<file path="src/rtl/emmc_pkg.sv">
// Shared constants, state encoding and CRC7 step function for the eMMC CMD-line responder.
// Optional receive CRC checking is enabled by defining EMMC_RESP_CRC_CHECK_EN.
package emmc_pkg;

    localparam int          FRAME_LEN  = 48;
    localparam int          CRC_LEN    = 40;
    localparam logic [6:0]  CRC7_POLY  = 7'h09;
    localparam logic [5:0]  CMD0_INDEX = 6'd0;

    typedef enum logic [2:0] {
        IDLE,
        RX,
        CHECK,
        WAIT_NCR,
        TX
    } state_t;

    // One bit of the x^7+x^3+1 CRC, MSB-first.
    function automatic logic [6:0] crc7_step(input logic [6:0] crc, input logic din);
        logic fb;
        fb = din ^ crc[6];
        return {crc[5:0], 1'b0} ^ (fb ? CRC7_POLY : 7'h00);
    endfunction

endpackage

</file>
<file path="src/rtl/emmc_crc7.sv">
// Serial CRC7 accumulator with synchronous clear; clear wins over enable.
module emmc_crc7
    import emmc_pkg::*;
(
    input  logic       mclk,
    input  logic       rstn,
    input  logic       clr,
    input  logic       en,
    input  logic       din,
    output logic [6:0] crc
);

    logic [6:0] crc_reg;

    always_ff @(posedge mclk or negedge rstn) begin
        if (!rstn) begin
            crc_reg <= '0;
        end else if (clr) begin
            crc_reg <= '0;
        end else if (en) begin
            crc_reg <= crc7_step(crc_reg, din);
        end
    end

    assign crc = crc_reg;

endmodule

</file>
<file path="src/rtl/emmc_cmd_responder.sv">
// eMMC device-side CMD line: receives 48-bit commands and answers with an R1-style response.
// Define EMMC_RESP_CRC_CHECK_EN to reject commands whose received CRC7 is wrong.
module emmc_cmd_responder
    import emmc_pkg::*;
#(
    parameter int NCR = 2
) (
    input  logic        mclk,
    input  logic        rstn,
    input  logic        cmd_i,
    output logic        cmd_o,
    output logic        cmd_oe,
    input  logic [31:0] resp_status,
    output logic        cmd_valid,
    output logic [5:0]  cmd_index,
    output logic [31:0] cmd_argument,
    output logic        crc_err,
    output logic        frame_err
);

    localparam int RX_BITS     = FRAME_LEN - 1;
    localparam int RX_CRC_BITS = CRC_LEN - 1;

    state_t      state_reg, state_next;
    logic [5:0]  rx_cnt_reg;
    logic [45:0] rx_shift_reg;
    logic [5:0]  tx_cnt_reg;
    logic [39:0] tx_shift_reg;
    logic [6:0]  wait_cnt_reg;
    logic        cmd_valid_reg, crc_err_reg, frame_err_reg;
    logic [5:0]  cmd_index_reg;
    logic [31:0] cmd_argument_reg, status_reg;

    logic [6:0]  crc_rx, crc_tx;
    logic [46:0] rx_frame;
    logic        rx_last, frame_ok, crc_ok, tx_bit;

    // The end bit is still on cmd_i when the frame is judged, so the verdict lands in CHECK.
    assign rx_frame = {rx_shift_reg, cmd_i};
    assign rx_last  = (state_reg == RX) && (rx_cnt_reg == 6'(RX_BITS - 1));
    assign frame_ok = rx_frame[46] && rx_frame[0];

`ifdef EMMC_RESP_CRC_CHECK_EN
    assign crc_ok  = (rx_frame[7:1] == crc_rx);
    assign crc_err = crc_err_reg;
`else
    logic unused_rx_crc;
    assign crc_ok        = 1'b1;
    assign crc_err       = 1'b0;
    assign unused_rx_crc = ^{crc_rx, rx_frame[7:1], crc_err_reg};
`endif

    // Start bit is excluded: a zero bit leaves a zero-initialised CRC unchanged.
    emmc_crc7 u_crc_rx (
        .mclk (mclk),
        .rstn (rstn),
        .clr  (state_reg != RX),
        .en   ((state_reg == RX) && (rx_cnt_reg < 6'(RX_CRC_BITS))),
        .din  (cmd_i),
        .crc  (crc_rx)
    );

    emmc_crc7 u_crc_tx (
        .mclk (mclk),
        .rstn (rstn),
        .clr  (state_reg != TX),
        .en   ((state_reg == TX) && (tx_cnt_reg < 6'(CRC_LEN))),
        .din  (tx_bit),
        .crc  (crc_tx)
    );

    always_ff @(posedge mclk or negedge rstn) begin
        if (!rstn) begin
            state_reg <= IDLE;
        end else begin
            state_reg <= state_next;
        end
    end

    always_comb begin
        state_next = state_reg;
        cmd_oe     = 1'b0;
        cmd_o      = 1'b1;
        // Bits 40..46 of the response map tx_cnt[2:0]=0..6 onto CRC bits 6..0.
        if (tx_cnt_reg < 6'(CRC_LEN)) begin
            tx_bit = tx_shift_reg[39];
        end else if (tx_cnt_reg < 6'(FRAME_LEN - 1)) begin
            tx_bit = crc_tx[3'd6 - tx_cnt_reg[2:0]];
        end else begin
            tx_bit = 1'b1;
        end
        case (state_reg)
            IDLE: begin
                if (!cmd_i) state_next = RX;
            end
            RX: begin
                if (rx_last) state_next = CHECK;
            end
            CHECK: begin
                if (!cmd_valid_reg || (cmd_index_reg == CMD0_INDEX)) state_next = IDLE;
                else                                                 state_next = WAIT_NCR;
            end
            WAIT_NCR: begin
                if (wait_cnt_reg == 7'(NCR - 1)) state_next = TX;
            end
            TX: begin
                cmd_oe = 1'b1;
                cmd_o  = tx_bit;
                if (tx_cnt_reg == 6'(FRAME_LEN - 1)) state_next = IDLE;
            end
            default: state_next = IDLE;
        endcase
    end

    always_ff @(posedge mclk or negedge rstn) begin
        if (!rstn) begin
            rx_cnt_reg       <= '0;
            rx_shift_reg     <= '0;
            tx_cnt_reg       <= '0;
            tx_shift_reg     <= '0;
            wait_cnt_reg     <= '0;
            cmd_valid_reg    <= 1'b0;
            crc_err_reg      <= 1'b0;
            frame_err_reg    <= 1'b0;
            cmd_index_reg    <= '0;
            cmd_argument_reg <= '0;
            status_reg       <= '0;
        end else begin
            cmd_valid_reg <= 1'b0;
            crc_err_reg   <= 1'b0;
            frame_err_reg <= 1'b0;
            case (state_reg)
                IDLE: rx_cnt_reg <= '0;
                RX: begin
                    rx_shift_reg <= {rx_shift_reg[44:0], cmd_i};
                    rx_cnt_reg   <= rx_cnt_reg + 6'd1;
                    if (rx_last) begin
                        frame_err_reg <= !frame_ok;
                        crc_err_reg   <= frame_ok && !crc_ok;
                        if (frame_ok && crc_ok) begin
                            cmd_valid_reg    <= 1'b1;
                            cmd_index_reg    <= rx_frame[45:40];
                            cmd_argument_reg <= rx_frame[39:8];
                            status_reg       <= resp_status;
                        end
                    end
                end
                CHECK: begin
                    wait_cnt_reg <= '0;
                    tx_cnt_reg   <= '0;
                    tx_shift_reg <= {2'b00, cmd_index_reg, status_reg};
                end
                WAIT_NCR: wait_cnt_reg <= wait_cnt_reg + 7'd1;
                TX: begin
                    tx_cnt_reg   <= tx_cnt_reg + 6'd1;
                    tx_shift_reg <= {tx_shift_reg[38:0], 1'b0};
                end
                default: ;
            endcase
        end
    end

    assign cmd_valid    = cmd_valid_reg;
    assign frame_err    = frame_err_reg;
    assign cmd_index    = cmd_index_reg;
    assign cmd_argument = cmd_argument_reg;

endmodule
</file>
<file path="config.mk">
export PLATFORM = asap7
export DESIGN_NAME = emmc_cmd_responder
export DESIGN_NICKNAME = d
export VERILOG_FILES = /design/src/rtl/emmc_pkg.sv /design/src/rtl/emmc_crc7.sv /design/src/rtl/emmc_cmd_responder.sv
export SDC_FILE = /design/constraint.sdc
export NUM_CORES = 1
export LEC_CHECK = 0
export BUFFER_PORTS_ARGS = -buffer_cell BUFx2_ASAP7_75t_R
export CAP_MARGIN = 40
export CORE_ASPECT_RATIO = 1.25
export CORE_MARGIN = 1
export CORE_UTILIZATION = 42
export CORNER = BC
export CTS_CLUSTER_DIAMETER = 5
export CTS_CLUSTER_SIZE = 8
export DETAILED_ROUTE_END_ITERATION = 10
export PLACE_DENSITY = 0.63
export SLEW_MARGIN = 0
export SYNTH_ARGS = -nofsm -noshare
export SYNTH_HDL_FRONTEND = slang
export SYNTH_HIERARCHICAL = 1
export SYNTH_MINIMUM_KEEP_SIZE = 0
export SYNTH_SLANG_ARGS = --single-unit
</file>
<file path="constraint.sdc">
# times in ps, capacitances in fF
create_clock -name mclk -period 340 [get_ports mclk]
set_input_delay 68 -clock mclk [delete_from_list [all_inputs] [get_ports mclk]]
set_output_delay 68 -clock mclk [all_outputs]
set_load 5 [all_outputs]
</file>
==> run_results.csv, run 1 <==
group,metric,value,unit
status,outcome,"completed",
synth,postSynthAreaPerCell,0.168,µm²
final_layout,diodes,0,
timing,fin_skew,4.24,ps
timing,hold_viol,0,
final_layout,drive_above_1_share,31.4,%
clock_network,cts_resized,0,
clock_network,htree_levels,4,
floorplan,die_area,369,µm²
power_and_ir_drop,p_switching,928,µW
place,gp_congestion,0.552,
timing,worstMarginPinSlew,225,ps
clock_network,clock-sinks,187,
grt,track_usage,6.98,%
clock_network,postCtsHoldBufs,0,
place,dp.cells,1114,
synth,synth_ff_type,"DFFASRHQNx1",
routing,drc,0,
grt,grt_start_max_net_pins,73,
timing,setup-tns-final,0,ps
synth,synth_area_leaders,"DFFASRHQNx1 57%, AOI21x1 7.9%, AND2x2 6.5%",
synth,ys_ff_latch,187,
final_layout,fin_cells,1146,
final_layout,final_cell_mix,"187 x DFFASRHQNx1, 187 x TIEHIx1, 92 x AND2x2",
floorplan,die_h,21.2,µm
routing,drt-pass1-iter-count,3,
critical_path,start_kind,"flop",
timing,grt_setup_unrepaired,"no",
power_and_ir_drop,p_int,1.79,mW
clock_network,clk_latency,63,ps
floorplan,coreArea,290,µm²
synth,ys_warn_count,33,
synth,ys_seq_area_share,57.0,%
critical_path,critPathKind,"flop to output port",
timing,finalCriticalPeriod,330,ps
synth,syn_inst,741,
clock_network,clockBufferDepth,2,
grt,first_global_vias,7051,
routing,viasPerCell,6.47,
place,dp_hpwl,1.39,mm
power_and_ir_drop,seq_power_share,47.1,%
synth,synth_area_leader_cell,"DFFASRHQNx1",
power_and_ir_drop,leakage,75.2,nW
routing,vias,7415,
critical_path,required,272,ps
synth,synthArstFlopShare,100,%
synth,synth.distinct_cells,35,
floorplan,pin_count,78,
timing,relSlewSlack,29.7,%
timing,setup_viol,0,
grt,grt_first_pass_wirelength,3.41,mm
final_layout,largest_reg_flops,46,
clock_network,cts-root-buf,"BUFx4",
power_and_ir_drop,switching_share,34.1,%
min_path,hold_class,"input port to async pin",
floorplan,row_count,70,
clock_network,clkSlewWorstSetupHoldPaths,15,ps
grt,busiest_layer,"M2",
synth,syn_area,124,µm²
final_layout,n_fill_cell,1511,
critical_path,cp-end-kind,"output port",
power_and_ir_drop,clockPowerShare,25.7,%
routing,drt_iter0_markers,150,
routing,drt_wl_total,2.04,mm
clock_network,tritoncts,"done",
timing,slew_viol_final,0,
critical_path,worstPathMaxFanout,7,
grt,overflow,0,
grt,m4_usage,1.59,%
grt,globalRoutem2Util,16.4,%
clock_network,cts_setup_buffers,0,
clock_network,cts_buffers,17,
final_layout,area_growth,17.0,%
critical_path,critPathArrivalTime,262,ps
floorplan,die_width,17.4,µm
power_and_ir_drop,power_density,18700,mW/mm²
grt,grt_use_m3,14.2,%
synth,yosys.area.top_type_share,57.0,%
final_layout,final_nets,1028,
timing,fmax,3030,MHz
power_and_ir_drop,finalPower,2.72,mW
floorplan,initial_core_util,42.9,%
power_and_ir_drop,ir_drop,0.00543,V
routing,wl_per_cell,1.78,µm
timing,period_share,97.1,%
power_and_ir_drop,combPwrFrac,27.1,%
routing,antenna_left,0,
flow_run,drv_cap,0,
place,io_buffers,76,
area by class of cell:
type,instances,area [µm²],area share [%]
Clock buffer,25,4.74,3.26
Clock inverter,7,0.612,0.421
Inverter,73,3.22,2.21
Multi-Input combinational cell,433,46.1,31.7
Sequential cell,187,70.9,48.7
Tap cell,140,4.08,2.81
Tie cell,188,8.22,5.65
Timing Repair Buffer,93,7.64,5.25
worst max-delay path, stage by stage, from the launching register on:
cell	delay (ps)
DFFASRHQNx1	58
NOR2x1	18
OR5x1	36
AO211x2	17
OA211x2	31
OR2x2	19
BUFx2	19
per-layer routing:
| metal | routed length, µm | vias to the layer above |
|---|---|---|
| M7 | 0 | - |
| M6 | 0 | 0 |
| M5 | 57 | 0 |
| M4 | 114 | 62 |
| M3 | 1050 | 283 |
| M2 | 819 | 4288 |
| M1 | - | 2782 |
logic make-up (layout without fill, tap and decap cells):
| logic type | Yosys count | in the layout | share of synthesized area (%) |
|---|---|---|---|
| compound gates | 244 | 244 | 23.2 |
| flops | 187 | 187 | 57.0 |
| simple gates | 185 | 185 | 13.2 |
| buf+inv | 118 | 198 | 5.90 |
| xor+xnor | 4 | 4 | 0.539 |
| other cells | 3 | 188 | 0.106 |
cell usage after synthesis (2+ instances only):
library cell	count
AND4x1	6
BUFx6f	8
INVx2	2
AO32x1	3
OA211x2	7
BUFx2	32
OA21x2	40
INVx1	71
AO22x1	2
DFFASRHQNx1	187
AOI21x1	84
BUFx3	4
OA22x2	37
AND3x1	10
AND2x2	92
AO21x1	17
NAND2x1	44
NOR2x1	8
OR3x1	10
OR5x1	2
TIEHIx1	2
OAI21x1	45
OR2x2	7
OAI22x1	6
OR4x1	5
power groups by stage:
stage          clock [mW]  sequential (mW)  combinational [mW]
2_1_floorplan           0             1.27               0.668
3_3_place_gp            0             1.30               0.718
3_5_place_dp            0             1.30               0.743
4_1_cts             0.711             1.29               0.744
5_1_grt             0.732             1.30               0.782
6_report            0.700             1.28               0.739
final timing paths:
path / startpoint / endpoint / slack [ps] / cells past startpoint
worst max-delay path: tx_cnt_reg[0] / cmd_o / 10 / 6
worst min-delay path: rstn / status_reg[15] / 9 / 1
worst max register to register: state_reg[0] / tx_shift_reg[0] / 73 / 6
worst min register to register: tx_shift_reg[36] / tx_shift_reg[36] / 38 / 1
max in group asynchronous: rstn / rx_shift_reg[17] / 204 / 2
min in group mclk: resp_status[16] / status_reg[16] / 17 / 2
metrics by stage:
stage	worst slack [ps]	hold slack (ps)	util [%]	area (µm²)
finish	9.88	9.50	50.2	145
global route	3.02	12.2	50.2	145
CTS	8.81	14.3	50.2	145
detailed placement	77.9	37.9	48.3	140
global placement	80.7	37.3	48.2	140
floorplan	85.2	36.5	-	132
No activity file was read; power rests on OpenSTA's default activity.
==> run 2, diff against run 1 <==
--- a/config.mk
+++ b/config.mk
@@ -7,6 +7,8 @@
 export LEC_CHECK = 0
 export BUFFER_PORTS_ARGS = -buffer_cell BUFx2_ASAP7_75t_R
 export CAP_MARGIN = 40
+export CELL_PAD_IN_SITES_DETAIL_PLACEMENT = 0
+export CELL_PAD_IN_SITES_GLOBAL_PLACEMENT = 2
 export CORE_ASPECT_RATIO = 1.25
 export CORE_MARGIN = 1
 export CORE_UTILIZATION = 42
@@ -14,7 +16,8 @@
 export CTS_CLUSTER_DIAMETER = 5
 export CTS_CLUSTER_SIZE = 8
 export DETAILED_ROUTE_END_ITERATION = 10
-export PLACE_DENSITY = 0.63
+export PLACE_DENSITY = 0.82
+export REMOVE_ABC_BUFFERS = 1
 export SLEW_MARGIN = 0
 export SYNTH_ARGS = -nofsm -noshare
 export SYNTH_HDL_FRONTEND = slang
==> run 2 against run 1 <==
Net effect:
- register-to-register slack got worse by 15 ps
- die area did not move
- largest power group unchanged
- via count rose by 1.1%
- total power rose by 0.74%
==> run_results.csv, run 2 (synthesized netlist as in run 1, its figures left out) <==
group,metric,value,unit
flow_run,drv_cap,0,
floorplan,pin_count,78,
grt,overflow,0,
timing,finalCriticalPeriod,327,ps
critical_path,r2r_slack,57,ps
power_and_ir_drop,ir_drop,0.00562,V
critical_path,r2r_end,"status_reg[24]",
routing,viasPerCell,6.52,
timing,whs,8.58,ps
floorplan,coreArea,290,µm²
timing,grt_setup_unrepaired,"no",
power_and_ir_drop,leakage,75.8,nW
routing,wl_per_cell,1.88,µm
clock_network,tritoncts,"done",
clock_network,htree_levels,4,
clock_network,clk_latency,65,ps
power_and_ir_drop,power_density,18700,mW/mm²
critical_path,worstPathMaxFanout,7,
routing,drt_wl_total,2.16,mm
clock_network,postCtsHoldBufs,0,
timing,fin_skew,4.19,ps
floorplan,row_count,70,
place,dp.cells,1114,
critical_path,critPathArrivalTime,259,ps
grt,grt_first_pass_wirelength,3.59,mm
timing,period_share,96.2,%
timing,worstMarginPinSlew,261,ps
critical_path,required,272,ps
status,outcome,"completed",
timing,relSlewSlack,18.4,%
routing,vias,7494,
timing,setup_viol,0,
clock_network,cts-root-buf,"BUFx4",
final_layout,post-route-util,50.6,%
power_and_ir_drop,finalPower,2.74,mW
routing,drt-pass1-iter-count,3,
critical_path,critPathKind,"flop to output port",
grt,grt_start_max_net_pins,74,
routing,drt_iter0_markers,156,
final_layout,area_growth,17.9,%
timing,fmax,3060,MHz
floorplan,initial_core_util,42.9,%
grt,first_global_vias,7196,
place,dp_hpwl,1.46,mm
final_layout,final_nets,1031,
routing,drc,0,
grt,track_usage,7.43,%
critical_path,cp-end-kind,"output port",
place,io_buffers,76,
place,gp_congestion,0.527,
final_layout,final_cell_mix,"187 x DFFASRHQNx1, 187 x TIEHIx1, 92 x AND2x2",
floorplan,die_area,369,µm²
critical_path,start_kind,"flop",
critical_path,worstRegToRegCells,6,
routing,antenna_left,0,
final_layout,largest_reg_flops,46,
critical_path,reg2reg_from,"rx_cnt_reg[1]",
min_path,hold_class,"input port to async pin",
final_layout,diodes,0,
timing,hold_viol,0,
floorplan,die_h,21.2,µm
final_layout,fin_cells,1149,
clock_network,clock-sinks,187,
clock_network,clkSlewWorstSetupHoldPaths,14,ps
final_layout,drive_above_1_share,31.6,%
clock_network,clockBufferDepth,2,
floorplan,die_width,17.4,µm
clock_network,cts_buffers,17,
timing,slew_viol_final,0,
[run 2: cell types whose count changed in the layout (fill, tap and decap cells not counted), sizes merged]
| cell | previous run | this run |
|---|---|---|
| BUF | 118 | 117 |
| CKINVDC | 0 | 4 |
[run 2: power by group]
| part | internal (mW) | total (mW) | switching, mW |
|---|---|---|---|
| clock network | 0.363 | 0.703 | 0.340 |
| logic | 0.347 | 0.757 | 0.410 |
| registers | 1.06 | 1.28 | 0.218 |
| total | 1.77 | 2.74 | 0.968 |
[run 2: layout make-up]
| class | count | area, µm² |
|---|---|---|
| Fill cell | 1564 | 143 |
| Sequential cell | 187 | 70.9 |
| Multi-Input combinational cell | 433 | 46.1 |
| Tie cell | 188 | 8.22 |
| Timing Repair Buffer | 96 | 8.02 |
| Clock buffer | 21 | 4.13 |
| Tap cell | 140 | 4.08 |
| Inverter | 73 | 3.22 |
| Clock inverter | 11 | 2.00 |
[run 2: worst max path at each step]
stage                        from              end  slack, ps  depth (start not counted)
finish              tx_cnt_reg[1]            cmd_o         13                          6
global route        tx_cnt_reg[1]            cmd_o          4                          6
CTS                 tx_cnt_reg[0]            cmd_o          6                          6
detailed placement  rx_cnt_reg[1]   status_reg[24]         72                          6
global placement    rx_cnt_reg[1]   status_reg[24]         76                          6
floorplan            state_reg[2]  cmd_argument[0]       -272                          5
[run 2: critical path, stage by stage (launching register included)]
cell and delay, ps:
DFFASRHQNx1 57, NOR2x1 16, OR5x1 35, AO211x2 17, OA211x2 31, OR2x2 19, BUFx2 19
[run 2: per-layer routing]
metal	track usage [%]	vias to the layer above	wire, µm
M5	2.12	0	56
M4	2.27	57	119
M6	0	0	0
M7	0	-	0
M2	17.0	4421	854
M3	15.1	228	1130
M1	-	2788	-
[run 2: timing repair]
item	CTS	global route
setup buffers	0	3
gates resized for setup	0	0
endpoints found under the setup margin	0	1
[run 2: metrics by stage]
step	setup TNS (ps)	instance area [µm²]	setup slack (ps)
final	0	147	12.8
after global routing	0	147	4.20
after CTS	0	146	6.06
after detailed placement	0	140	72.2
after global placement	0	140	76.3
after floorplan	-17749	128	-272
==> run 3, diff against run 2 <==
--- a/config.mk
+++ b/config.mk
@@ -5,8 +5,9 @@
 export SDC_FILE = /design/constraint.sdc
 export NUM_CORES = 1
 export LEC_CHECK = 0
+export ABC_AREA = 1
 export BUFFER_PORTS_ARGS = -buffer_cell BUFx2_ASAP7_75t_R
-export CAP_MARGIN = 40
+export CAP_MARGIN = 30
 export CELL_PAD_IN_SITES_DETAIL_PLACEMENT = 0
 export CELL_PAD_IN_SITES_GLOBAL_PLACEMENT = 2
 export CORE_ASPECT_RATIO = 1.25
@@ -16,7 +17,7 @@
 export CTS_CLUSTER_DIAMETER = 5
 export CTS_CLUSTER_SIZE = 8
 export DETAILED_ROUTE_END_ITERATION = 10
-export PLACE_DENSITY = 0.82
+export PLACE_DENSITY = 0.84
 export REMOVE_ABC_BUFFERS = 1
 export SLEW_MARGIN = 0
 export SYNTH_ARGS = -nofsm -noshare
==> run 3 against run 2 <==
Net effect:
- combinational power fell by 7.0%
- sequential power fell by 30%
- worst hold slack improved by 6.3 ps
- clock-buffer cell count rose by 1
- fmax rose by 1.3%
- synthesized cell count rose by 14%
- clock skew rose by 0.23 ps
- die area rose by 2.6%
- via count rose by 4.7%
==> run_results.csv, run 3 <==
group,metric,value,unit
status,outcome,"completed",
critical_path,cp-end-kind,"output port",
timing,period_share,95.0,%
synth,ys_seq_area_share,55.4,%
final_layout,fin_area,149,µm²
clock_network,clk_latency,64,ps
clock_network,tritoncts,"done",
timing,fmax,3100,MHz
timing,fin_skew,4.43,ps
synth,syn_area,128,µm²
grt,grt_start_max_net_pins,81,
routing,antenna_left,0,
floorplan,coreArea,298,µm²
timing,worstMarginPinSlew,250,ps
synth,synth.distinct_cells,30,
place,io_buffers,76,
clock_network,htree_levels,4,
synth,synth_ff_type,"DFFASRHQNx1",
power_and_ir_drop,power_density,15300,mW/mm²
clock_network,clock-sinks,187,
place,gp_congestion,0.542,
critical_path,critPathKind,"flop to output port",
final_layout,drive_above_1_share,13.0,%
min_path,hold_class,"input port to flop",
power_and_ir_drop,ir_drop,0.00556,V
critical_path,start_kind,"flop",
clock_network,cts_buffers,17,
synth,postSynthAreaPerCell,0.151,µm²
synth,ys_ff_latch,187,
synth,synth_area_leader_cell,"DFFASRHQNx1",
final_layout,final_cell_mix,"187 x DFFASRHQNx1, 187 x TIEHIx1, 169 x INVx1",
timing,finalCriticalPeriod,323,ps
flow_run,drv_cap,0,
synth,synth_area_leaders,"DFFASRHQNx1 55%, NOR2x1 6.9%, INVx1 5.8%",
floorplan,row_count,71,
timing,hold_viol,0,
routing,drt_iter0_markers,195,
clock_network,clockBufferDepth,2,
min_path,hold_start,"resp_status[24]",
place,postPlaceCellArea,144,µm²
grt,track_usage,7.26,%
power_and_ir_drop,leakage,66.7,nW
floorplan,initial_core_util,42.9,%
routing,drt-pass1-iter-count,4,
grt,grt_first_pass_wirelength,3.59,mm
critical_path,reg2reg_from,"rx_cnt_reg[0]",
timing,grt_setup_unrepaired,"no",
final_layout,area_growth,16.1,%
synth,synth.most_common_cell,"DFFASRHQNx1",
timing,whs,14.9,ps
routing,wl_per_cell,1.73,µm
final_layout,largest_reg_flops,46,
critical_path,worstPathMaxFanout,8,
timing,setup_viol,0,
final_layout,final_nets,1129,
clock_network,cts_resized,0,
routing,drt_wl_total,2.16,mm
routing,vias,7846,
floorplan,die_area,379,µm²
critical_path,cp-startpoint,"tx_cnt_reg[0]",
routing,drc,0,
final_layout,diodes,0,
grt,first_global_vias,7545,
synth,syn_inst,848,
clock_network,cts_setup_buffers,0,
synth,synthArstFlopShare,100,%
clock_network,postCtsHoldBufs,0,
floorplan,die_width,17.6,µm
routing,viasPerCell,6.29,
synth,ys_warn_count,33,
timing,relSlewSlack,21.9,%
grt,overflow,0,
critical_path,critPathArrivalTime,255,ps
synth,ys_top_cells_by_count,"187 x DFFASRHQNx1, 169 x INVx1, 101 x NOR2x1",
floorplan,die_h,21.5,µm
place,dp_hpwl,1.44,mm
clock_network,clkSlewWorstSetupHoldPaths,15,ps
floorplan,pin_count,78,
synth,yosys.area.top_type_share,55.4,%
timing,slew_viol_final,0,
critical_path,required,272,ps
clock_network,cts-root-buf,"BUFx4",
[run 3: cell count changes after synthesis, moves of 37 or more]
cell / before / now
AOI21x1: 84 / 36
NOR2x1: 8 / 101
INVx1: 71 / 169
AND2x2: 92 / 2
OA22x2: 37 / 0
[run 3: critical path, cell delays in order, from the launching register on]
cell and delay, ps:
DFFASRHQNx1 66, NOR2x1 30, XOR2x2 34, OAI21x1 10, NAND2x1 9, OAI21x1 10
NAND2x1 8, BUFx2 22
[run 3: cells by family (layout without fill, tap and decap cells)]
kind of cell	Yosys count	after routing	share of synthesized area, %
flops	187	187	55.4
compound gates	204	204	18.4
buf+inv	221	293	8.96
simple gates	223	223	15.8
other cells	3	188	0.103
xor+xnor	10	10	1.28
[run 3: path summary, 6_finish.rpt]
| check | end | cells after the start | slack (ps) |
|---|---|---|---|
| setup / recovery | cmd_o | 7 | 17 |
| hold / removal | status_reg[24] | 3 | 15 |
| setup reg to reg | status_reg[14] | 8 | 89 |
| hold reg to reg | cmd_argument[0] | 1 | 36 |
| max in group asynchronous | tx_shift_reg[39] | 2 | 193 |
| min in group asynchronous | cmd_argument[18] | 1 | 31 |
[run 3: through the flow]
step                setup WS [ps]  std cells  TNS [ps]  power, mW  util [%]
floorplan                    -370        985    -30646       1.49         -
global placement             87.1       1217         0       1.61      48.2
detailed placement           85.2       1217         0       1.61      48.2
CTS                          15.6       1247         0       2.29      49.9
global route                 6.47       1247         0       2.36      49.9
finish                       16.9       1247         0       2.28      49.9
[run 3: power by group]
part	internal, mW	total (mW)	switching, mW
Combinational	0.257	0.704	0.446
Sequential	0.806	0.893	0.0870
Clock	0.371	0.680	0.309
Total	1.43	2.28	0.843
[run 3: final cells by class]
cell class	count	area, µm²
Inverter	173	7.63
Tie cell	188	8.22
Multi-Input combinational cell	437	45.5
Clock buffer	22	4.36
Tap cell	142	4.14
Fill cell	1602	150
Clock inverter	8	0.700
Timing Repair Buffer	90	7.20
Sequential cell	187	70.9
[run 3: routing by layer]
metal | GRT usage [%] | routed length (µm) | vias to the layer above
M1 | - | - | 2990
M7 | 0 | 0 | -
M2 | 16.4 | 844 | 4500
M5 | 1.72 | 49 | 0
M4 | 2.48 | 157 | 54
M3 | 15.0 | 1110 | 302
M6 | 0 | 0 | 0
